### src/rtl/bp_fpga_host_nbf_rx_packer.sv
// Packs the inbound UART byte stream into NBF packets (little-endian byte order) and hands
// them to the NBF FIFO over valid/yumi; partial packets are dropped on rx errors or timeouts.
module bp_fpga_host_nbf_rx_packer #(
    parameter int nbf_addr_width_p = 40,
    parameter int nbf_data_width_p = 64,
    parameter int uart_data_bits_p = 8,
    parameter int timeout_cycles_p = 1000000,
    localparam int nbf_width_lp = 8 + nbf_addr_width_p + nbf_data_width_p,
    localparam int nbf_bytes_lp = nbf_width_lp / 8
) (
    input  logic                        clk_i,
    input  logic                        reset_n_i,
    input  logic [uart_data_bits_p-1:0] byte_i,
    input  logic                        byte_v_i,
    output logic                        byte_ready_and_o,
    input  logic                        rx_error_i,
    output logic [nbf_width_lp-1:0]     nbf_o,
    output logic                        nbf_v_o,
    input  logic                        nbf_yumi_i,
    output logic                        error_o,
    output logic [7:0]                  error_count_o
);

    localparam int count_w_lp = $clog2(nbf_bytes_lp);
    localparam int timer_w_lp = (timeout_cycles_p > 2) ? $clog2(timeout_cycles_p) : 1;
    localparam logic [count_w_lp-1:0] last_lp      = count_w_lp'(nbf_bytes_lp - 1);
    localparam logic [timer_w_lp-1:0] timer_max_lp = timer_w_lp'(timeout_cycles_p - 1);

    if (uart_data_bits_p != 8 || (nbf_addr_width_p % 8) != 0 || (nbf_data_width_p % 8) != 0)
    begin : g_param_check
        $error("bp_fpga_host_nbf_rx_packer: byte width must be 8 and NBF widths multiples of 8");
    end

    typedef enum logic {e_idle, e_recv} state_e;

    state_e                    state_q, state_d;
    logic [count_w_lp-1:0]     count_q, count_d;
    logic [timer_w_lp-1:0]     timer_q, timer_d;
    logic [nbf_width_lp-1:0]   acc_q, acc_d;
    logic [nbf_width_lp-1:0]   nbf_q, nbf_d;
    logic                      nbf_v_q, nbf_v_d;
    logic                      error_q, error_d;
    logic [7:0]                error_count_q, error_count_d;
    logic                      ready_q, ready_d;

    logic accept, stall, timeout, discard;

    // Only the final byte can be blocked, and only while the output register is still occupied.
    assign byte_ready_and_o = ready_q & ~((count_q == last_lp) & nbf_v_q & ~nbf_yumi_i);
    assign accept  = byte_v_i & byte_ready_and_o;
    assign stall   = byte_v_i & ~byte_ready_and_o;
    assign timeout = (state_q == e_recv) & (timer_q == timer_max_lp) & ~accept & ~stall;
    assign discard = rx_error_i | timeout;

    always_comb begin
        // NOTE: every _d gets a default first so no path through this block can infer a latch.
        state_d       = state_q;
        count_d       = count_q;
        timer_d       = timer_q;
        acc_d         = acc_q;
        nbf_d         = nbf_q;
        nbf_v_d       = nbf_v_q;
        error_d       = error_q;
        error_count_d = error_count_q;
        ready_d       = 1'b1;

        if (nbf_yumi_i) begin
            nbf_v_d = 1'b0;
        end

        if (discard) begin
            state_d = e_idle;
            count_d = '0;
            timer_d = '0;
            error_d = 1'b1;
            if (error_count_q != 8'hFF) begin
                error_count_d = error_count_q + 8'd1;
            end
        end else if (accept) begin
            acc_d[{count_q, 3'b000} +: 8] = byte_i;
            timer_d = '0;
            if (count_q == last_lp) begin
                nbf_d   = acc_d;
                nbf_v_d = 1'b1;
                count_d = '0;
                state_d = e_idle;
            end else begin
                count_d = count_q + 1'b1;
                state_d = e_recv;
            end
        end else if (state_q == e_recv && !stall) begin
            timer_d = timer_q + 1'b1;
        end
    end

    // NOTE: the accumulator is a plain register, not a memory array, so resetting it is cheap.
    always_ff @(posedge clk_i or negedge reset_n_i) begin
        if (!reset_n_i) begin
            state_q       <= e_idle;
            count_q       <= '0;
            timer_q       <= '0;
            acc_q         <= '0;
            nbf_q         <= '0;
            nbf_v_q       <= 1'b0;
            error_q       <= 1'b0;
            error_count_q <= '0;
            ready_q       <= 1'b0;
        end else begin
            // NOTE: non-blocking assignments so every flop samples the pre-edge values.
            state_q       <= state_d;
            count_q       <= count_d;
            timer_q       <= timer_d;
            acc_q         <= acc_d;
            nbf_q         <= nbf_d;
            nbf_v_q       <= nbf_v_d;
            error_q       <= error_d;
            error_count_q <= error_count_d;
            ready_q       <= ready_d;
        end
    end

    assign nbf_o         = nbf_q;
    assign nbf_v_o       = nbf_v_q;
    assign error_o       = error_q;
    assign error_count_o = error_count_q;

endmodule

### config.mk
export PLATFORM = ihp-sg13g2
export DESIGN_NAME = bp_fpga_host_nbf_rx_packer
export DESIGN_NICKNAME = d
export VERILOG_FILES = /design/src/rtl/bp_fpga_host_nbf_rx_packer.sv
export SDC_FILE = /design/constraint.sdc
export NUM_CORES = 1
export LEC_CHECK = 0
export BUFFER_PORTS_ARGS = -buffer_cell sg13g2_buf_4
export CORE_UTILIZATION = 50
export CTS_BUF_LIST = sg13g2_buf_4 sg13g2_buf_8
export DETAILED_ROUTE_END_ITERATION = 10
export PLACE_DENSITY = 0.72
export RECOVER_POWER = 100
export SLEW_MARGIN = 20
export SYNTH_ARGS = -nofsm -noshare
export SYNTH_HDL_FRONTEND = slang
export SYNTH_SLANG_ARGS = --single-unit
### constraint.sdc
create_clock -name clk_i -period 2.4 [get_ports clk_i]
set_input_delay 0.48 -clock clk_i [delete_from_list [all_inputs] [get_ports clk_i]]
set_output_delay 0.48 -clock clk_i [all_outputs]
set_load 0.02 [all_outputs]
==> metrics.txt, run 1 <==
post-synthesis register bit count=~250; Leakage=between 1000 and 1500 nW; Iter 0 DRT Violations=253; total wire length=between 30 and 40 mm; clk sinks=about 250; root buffer cell=buf_8; Max-slew headroom=0.697; Metal3 wire length=about 17 mm; Detail Placement HPWL=~26 mm; worst skew pair latency=between 0.2 and 0.3 ns; CTS tree=done; critical path's slowest cell=nor2b_1; Post-CTS Hold Fix Bufs=0; gr usage total=0.0808; CP peak stage delay=0.30 ns; most frequent cells in the layout=mux2_1, dfrbpq_1, buf_1; CTS buffer count=41; largest net degree at the start of global routing=9; global-route wire length before repair=around 55 mm; Mapped Avg Cell Area=~25 µm²; Final Cycle Share=0.830; crit path max fanout=8; PwrDens=approximately 380 mW/mm²; MaxCap Viol Count=0; FILL cells=between 2000 and 2500; Max Slew Vio Count=0; library cells used by synthesis=31; Max VDD drop=approximately 0.006 V; antenna violations before repair=0; wl on Metal2=between 15 and 20 mm; Starting Density=0.513; Crit Path Category=flip-flop to flip-flop; Post-Syn Area=about 0.021 mm²; DR DRC count=0; drt via density=between 6 and 7; share of cells above drive strength 1=0.0576; hold crit path type=flip-flop to flip-flop; postcts setup bufs=0; placeable core region=~0.041 mm²; Fmax achieved=502 MHz; I/O pin total=136; IO Port Bufs=approximately 140; Final Hold Fails=0; ANT nets after route=0; status=complete, no violations; final setup fails=0; GRT Residual Overflow=0; register area share after synthesis=0.586; Resized Gates After CTS=0; Die W=around 240 µm; max-fanout violation count=0; fin crit period=1.99 ns; synthesis-to-layout area growth=8.29%; clk buf depth=3; DR WL Metal4=199 µm; Largest delay share family, worst path=simple AND/OR/NAND/NOR gates; Nets=about 1100; Total Neg Setup Slack=0 ns; Tapcells=0; FP Rows=53; vias in the first global route=7527; Synth Instances=840; H-tree depth=3; clock skew=roughly 0.0042 ns; RSZ-0062 raised after global routing=no; die area=0.0577 mm²; Worst Path Arrival=around 2.2 ns; Diodes inserted=0; Hold Slack=0.311 ns; Tightest Pin Transition=0.760 ns; Die Span Y=about 240 µm; crit start category=flip-flop; DRT Pass-1 Iters=4; Via Count=between 6000 and 7000; yosys warns=1; CP Capture Type=flip-flop; WL/cell=around 33 µm; Tot Pwr=8.62 mW; sequential cell area=between 0.01 and 0.015 mm²; most common cell after layout, fill and taps aside=mux2_1; Critical Path RT=between 2 and 3 ns; worst-path cell chain=nor2b_1 > nand4_1 > nor2b_1 > nand3b_1 > buf_8 > buf_1 > buf_8 > mux2_1; Buffers & Inverters on Critical Path=3; Clk pin slew, worst setup/hold paths=0.03 ns; multi-input logic area=~0.0075 mm²; Post-Syn Nets=~850; GPL Wtd Cong=roughly 0.50
[cells in the mapped netlist (all sizes together)]
cell type    n  share of area
mux2       326           0.28
dfrbpq     252           0.59
buf         83          0.053
nor2        25         0.0086
nand2       24         0.0083
nand4       18         0.0093
o21ai       15         0.0065
inv         13         0.0034
nand3       13         0.0056
xor2        11         0.0076
and2        10         0.0043
a21oi        8         0.0034
nor2b        7         0.0032
xnor2        7         0.0048
nor3         6         0.0029
and4         4         0.0028
nand2b       4         0.0017
and3         3         0.0018
nor4         3         0.0016
or2          3         0.0013
a22oi        1        0.00052
nand3b       1        0.00060
or3          1        0.00060
or4          1        0.00069
tiehi        1        0.00034
[path summary, 6_finish.rpt]
| kind | slack (ns) | to | start | cells past startpoint |
|---|---|---|---|---|
| worst max-delay path | 0.41 | nbf_o[46]$_DFFE_PN0P_ | count_q[1]$_DFFE_PN0P_ | 8 |
| worst min-delay path | 0.31 | error_o$_DFFE_PN0P_ | error_o$_DFFE_PN0P_ | 1 |
| worst max register to register | 0.41 | nbf_o[46]$_DFFE_PN0P_ | count_q[1]$_DFFE_PN0P_ | 8 |
| worst min register to register | 0.31 | error_o$_DFFE_PN0P_ | error_o$_DFFE_PN0P_ | 1 |
| max in group asynchronous | 1.08 | nbf_o[23]$_DFFE_PN0P_ | reset_n_i | 4 |
| min in group asynchronous | 0.57 | timer_q[10]$_DFFE_PN0P_ | reset_n_i | 1 |
[layout make-up]
type                       count  share of cell area
timing repair buffer         243              0.0830
clock inverter                 1            0.000477
inverter                      13             0.00310
sequential                   252               0.541
clock buffer                  41              0.0424
multi-input combinational    491               0.329
tie                            1            0.000318
[logic make-up (layout without fill, tap and decap cells)]
kind of cell    Yosys count  count (layout)  synth area share
buf+inv                  96             298            0.0567
other cells               1               1          0.000345
mux                     326             326             0.281
xor+xnor                 18              18            0.0124
simple gates            123             123            0.0532
compound gates           24              24            0.0104
flops                   252             252             0.586
[power by group]
group | total [mW] | switching [mW] | internal (mW)
logic | 0.409 | 0.229 | 0.180
registers | 5.93 | 0.0683 | 5.87
clock network | 2.27 | 1.01 | 1.26
total | 8.62 | 1.31 | 7.31
[worst reg2reg max path, delay by kind of cell (launching register included)]
kind / cells / stage delay, ns
buffers and inverters: 3 / 0.54
multiplexers: 1 / 0.16
flip-flops: 1 / 0.23
AND/OR/NAND/NOR: 4 / 0.94
[stage by stage]
stage           util  setup slack, ns  instance area, µm²  std cells
2_1_floorplan      -            0.896               21100        840
3_3_place_gp   0.555            0.346               22800       1000
3_5_place_dp   0.555            0.319               22800       1000
4_1_cts        0.579            0.523               23800       1042
5_1_grt        0.555            0.192               22800       1042
6_report       0.555            0.408               22800       1042
[metal layers]
layer | part of all wire | global-route usage
Metal5 | 0 | 0
Metal4 | 0.0057 | 0
Metal3 | 0.48 | 0.140
Metal2 | 0.51 | 0.188
[registers in the layout (all words and copies together) (netlist names)]
signal / count
error_count_o: 8
acc_q: 104
nbf_v_o: 1
count_q: 4
error_o: 1
nbf_o: 112
timer_q: 20
state_q: 1
ready_q: 1
Power figures use the tool's default switching activity.
==> run 2: changes to the inputs <==
- ABC_AREA: not set -> 1
- PLACE_DENSITY: 0.72 -> 0.75
- clock period: 2.4 -> 1.6 ns (I/O delays scaled with it)
==> metrics.txt, run 2 <==
worst skew pair latency=roughly 0.28 ns; Finished Layout Cells=around 1400; Crit Path Category=flip-flop to flip-flop; clock skew=0.00767 ns; CTS tree=done; Max VDD drop=~0.019 V; Cell Area, Placed=0.0236 mm²; Post-Syn Area=about 0.021 mm²; Clk pin slew, worst setup/hold paths=about 0.030 ns; Critical Path RT=approximately 1.8 ns; Design Area, Final=approximately 0.024 mm²; FP Rows=54; Starting Density=0.505; part of the power in combinational logic=0.141; Worst R2R Setup Slack=a little under 0.08 ns; yosys warns=1; clk sinks=252; MaxCap Viol Count=0; Placed Cells=around 1400; placeable core region=0.0419 mm²; clk buf depth=3; hold path cells=1; max-fanout violation count=0; CTS buffer count=~40; Diodes inserted=0; GPL Wtd Cong=between 0.5 and 0.6; status=complete, no violations; DRT Pass-1 Iters=4; Fmax achieved=about 660 MHz; crit start category=flip-flop; total wire length=39.4 mm; share of cells above drive strength 1=0.126; GRT Residual Overflow=0; largest cells by area after synthesis=dfrbpq_1, mux2_1, o21ai_1; switching pwr=3.27 mW; Hold Slack=0.285 ns; Seq pwr share=0.644; global-route wire length before repair=a little over 60 mm; Final Cycle Share=0.952; Die W=about 240 µm; Worst R2R End=nbf_o[53]$_DFFE_PN0P_; Min-Delay Startpoint=error_o$_DFFE_PN0P_; Tightest Pin Transition=roughly 0.27 ns; Clk pwr share=0.215; worst slack at placement=around 0.024 ns; Post-Syn Nets=about 1100; hold crit path type=flip-flop to flip-flop; library cells used by synthesis=30; WL/cell=27.7 µm; die area=between 0.05 and 0.06 mm²; Hold EP=error_o$_DFFE_PN0P_; H-tree depth=3; Mapped Avg Cell Area=between 15 and 20 µm²; vias in the first global route=9046; ANT nets after route=0; DR DRC count=0; most common cell after layout, fill and taps aside=buf_1; dominant synthesized flop cell=dfrbpq_1; drt via density=between 6 and 7; post-synthesis register bit count=around 250; Die Span Y=241 µm; I/O pin total=between 100 and 150; Max Slew Vio Count=0; top cells by count, synth=dfrbpq_1, nand2_1, o21ai_1; Sw Ratio=0.203; CP Capture Type=flip-flop; Nets=roughly 1400; Leakage=about 1300 nW; crit path max fanout=8; R2R depth=10; Worst Path Arrival=roughly 1.7 ns; IO Port Bufs=around 140; FILL cells=about 2300; Total Neg Setup Slack=0 ns; Post-CTS Hold Fix Bufs=0; gr usage total=0.0893; most frequent cell after synthesis=dfrbpq_1; Max-slew headroom=0.893; final setup fails=0; Synth area leader=dfrbpq_1; Final Hold Fails=0; antenna violations before repair=0; Tot Pwr=around 16 mW; most frequent cells in the layout=buf_1, dfrbpq_1, nand2_1; Synth Instances=approximately 1100; Iter 0 DRT Violations=between 400 and 500; fin crit period=approximately 1.5 ns; max reg flops=112; Synth top area share=0.583; PwrDens=676 mW/mm²; fin util=0.566; final worst slack=a little under 0.08 ns; RR Startpoint=count_q[2]$_DFFE_PN0P_; Pint=approximately 13 mW; largest net degree at the start of global routing=9; synthesis-to-layout area growth=12.0%; Via Count=approximately 8700; Detail Placement HPWL=roughly 30 mm; register area share after synthesis=0.583; Tapcells=0; root buffer cell=buf_8
[run 2: cell types whose count changed after synthesis, moves of 15 or more]
cell and delta:
mux2_1 -238, nand4_1 -15, nor2_2 +65, nand2_1 +148
buf_8 +16, a21oi_1 +66, buf_1 -28, nor2_1 +25
a22oi_1 +39, inv_1 +70, o21ai_1 +123, nor3_1 +31
[run 2: power by group through the flow]
stage / registers [mW] / logic [mW] / clock network, mW
3_5_place_dp: 10.4 / 2.37 / 0
3_3_place_gp: 10.4 / 2.29 / 0
6_report: 10.3 / 2.26 / 3.45
2_1_floorplan: 10.4 / 1.40 / 0
4_1_cts: 10.3 / 2.39 / 3.49
5_1_grt: 10.4 / 2.53 / 3.73
[run 2: worst max path at each step]
stage | from | to | slack (ns) | cells after the start
CTS | count_q[1]$_DFFE_PN0P_ | nbf_o[42]$_DFFE_PN0P_ | 0.04 | 13
floorplan | byte_v_i | nbf_o[12]$_DFFE_PN0P_ | 0.24 | 14
global placement | nbf_yumi_i | nbf_o[21]$_DFFE_PN0P_ | 0.05 | 11
finish | count_q[2]$_DFFE_PN0P_ | nbf_o[53]$_DFFE_PN0P_ | 0.08 | 10
detailed placement | nbf_yumi_i | nbf_o[21]$_DFFE_PN0P_ | 0.02 | 11
global route | count_q[1]$_DFFE_PN0P_ | nbf_o[53]$_DFFE_PN0P_ | -0.01 | 11
[run 2: critical path, stage by stage, from the launching register on]
cell and delay, ns:
dfrbpq_1 0.21, inv_2 0.09, nor2_2 0.06, nand2_2 0.06, nor2b_1 0.06, nor3_2 0.14, nand2_2 0.11, nor2_2 0.16
buf_4 0.17, buf_2 0.15, mux2_1 0.18
[run 2: timing repair]
action / CTS / global route
setup buffers: 0 / 10
setup endpoints to repair: 0 / 134
gates resized for setup: 0 / 13
[run 2: cells by family (layout without fill, tap and decap cells)]
group | count (synthesis) | in the layout | synth area share
AOI/OAI and AO/OA | 255 | 255 | 0.113
other | 1 | 1 | 0.000342
buffers and inverters | 155 | 453 | 0.0781
muxes | 88 | 88 | 0.0753
xor gates and xnor gates | 6 | 6 | 0.00411
DFF | 252 | 252 | 0.583
and+or+nand+nor | 368 | 368 | 0.146
[run 2: final cells by class]
type                            instances  area (µm²)  share of cell area
Timing Repair Buffer                  319        2690               0.113
Multi-Input combinational cell        717        7180               0.303
Clock inverter                          1        5.44            0.000229
Tie cell                                1        7.26            0.000306
Sequential cell                       252       12300               0.520
Clock buffer                           42         991              0.0417
Inverter                               91         519              0.0219
[run 2: layer usage]
metal / part of all wire / GRT usage / up-vias / wire, µm
Metal1: - / - / 4549 / -
Metal2: 0.53 / 0.221 / 4034 / 20900
Metal3: 0.45 / 0.143 / 144 / 17700
Metal4: 0.021 / 0.00113 / 0 / 809
Metal5: 0 / 0 / - / 0
==> run 3: changes to the inputs <==
- CORE_UTILIZATION: 50 -> 30
- CTS_CLUSTER_DIAMETER: not set -> 200
- PLACE_DENSITY: 0.75 -> 0.49
==> metrics.txt, run 3 (same netlist as run 2, synthesis figures left out) <==
Hold Slack=approximately 0.28 ns; clk buf depth=3; DRT Pass-1 Iters=6; max reg flops=112; drt via density=6.09; Nets=1432; Fmax achieved=a little under 700 MHz; DR WL Metal4=about 320 µm; I/O pin total=about 140; most frequent cells in the layout=buf_1, dfrbpq_1, nand2_1; Max Slew Vio Count=0; PwrDens=682 mW/mm²; Cell Area, Placed=about 0.024 mm²; Worst Path Arrival=1.64 ns; most common cell after layout, fill and taps aside=buf_1; crit path max fanout=8; MaxCap Viol Count=0; DR DRC count=0; critical path's slowest cell=dfrbpq_1; WL/cell=31.4 µm; fin crit period=roughly 1.5 ns; Final Cycle Share=0.921; Tot Pwr=between 15 and 20 mW; wl on Metal2=23.0 mm; beginning of the critical path=timer_q[0]$_DFFE_PN0P_; total wire length=between 40 and 50 mm; gr usage total=0.0646; CTS buffer count=~40; Tightest Pin Transition=roughly 0.35 ns; Finished Layout Cells=between 1000 and 1500; hold crit path type=flip-flop to flip-flop; synthesis-to-layout area growth=11.5%; H-tree depth=3; R2R depth=11; Placed Cells=around 1400; clock skew=roughly 0.0077 ns; final worst slack=about 0.13 ns; IO Port Bufs=between 100 and 150; GPL Wtd Cong=0.493; GRT Residual Overflow=0; Detail Placement HPWL=about 35 mm; ANT nets after route=0; CP Capture Type=flip-flop; worst-path cell chain=nand2_1 > nor3_2 > nand2_1 > nor2_2 > nor2_2 > nand2_2 > buf_4 > buf_2 > buf_2 > buf_1 > mux2_1; Tapcells=0; Max-slew headroom=0.861; Die W=between 300 and 400 µm; largest net degree at the start of global routing=9; Iter 0 DRT Violations=about 390; Metal3 wire length=between 20 and 25 mm; Design Area, Final=roughly 0.024 mm²; Leakage=about 3000 nW; root buffer cell=buf_8; Die Span Y=301 µm; Diodes inserted=0; FILL cells=4484; Clk pin slew, worst setup/hold paths=0.03 ns; Crit Path Category=flip-flop to flip-flop; Final Hold Fails=0; Total Neg Setup Slack=0 ns; max-fanout violation count=0; Post-CTS Hold Fix Bufs=0; worst skew pair latency=roughly 0.28 ns; RR Startpoint=timer_q[0]$_DFFE_PN0P_; global-route wire length before repair=67.4 mm; worst slack at placement=-0.0651 ns; die area=approximately 0.090 mm²; antenna violations before repair=0; RSZ-0062 raised after global routing=no; FP Rows=between 60 and 70; Via Count=~8600; placeable core region=0.0692 mm²; Starting Density=0.306; CP peak stage delay=between 0.15 and 0.2 ns; hold path cells=1; vias in the first global route=~9200; Min-Delay Startpoint=error_o$_DFFE_PN0P_; final setup fails=0; share of cells above drive strength 1=0.102; status=complete, no violations; CTS tree=done; Max VDD drop=0.00893 V; clk sinks=roughly 250; crit start category=flip-flop; fin util=0.341; Critical Path RT=1.77 ns
run 3: metal layers:
layer   GRT usage  vias to the layer above  share of wire
Metal4          0                        0         0.0073
Metal2      0.150                     4007           0.52
Metal3      0.112                       66           0.48
Metal5          0                        -              0
Metal1          -                     4559              -
run 3: timing repair:
item | 4_1_cts | 5_1_grt
resized for setup | 0 | 4
setup buffers | 0 | 0
setup endpoints to repair | 0 | 13
run 3: final timing paths:
path	endpoint	slack, ns
worst max register to register	acc_q[35]$_DFFE_PN0P_	0.13
max in group asynchronous	timer_q[12]$_DFFE_PN0P_	0.35
min in group asynchronous	acc_q[81]$_DFFE_PN0P_	0.43
worst max-delay path	acc_q[35]$_DFFE_PN0P_	0.13
worst min register to register	error_o$_DFFE_PN0P_	0.28
worst min-delay path	error_o$_DFFE_PN0P_	0.28
run 3: cell type report:
cell class	instances	area, µm²	share of cell area
clock buffer	41	967	0.0409
clock inverter	1	10.9	0.000461
inverter	91	512	0.0217
multi-input combinational	717	7060	0.299
sequential	252	12300	0.523
tie	1	7.26	0.000307
timing repair buffer	315	2720	0.115
run 3: worst max-delay path, delay by kind of cell, from the launching register on:
kind	cells	cell delay [ns]
flops	1	0.19
mux	1	0.15
simple gates	6	0.54
buf+inv	4	0.47
run 3: where the power goes:
| part | switching [mW] | internal [mW] |
|---|---|---|
| Clock | 1.64 | 1.90 |
| Sequential | 0.359 | 9.96 |
| Combinational | 1.38 | 0.862 |
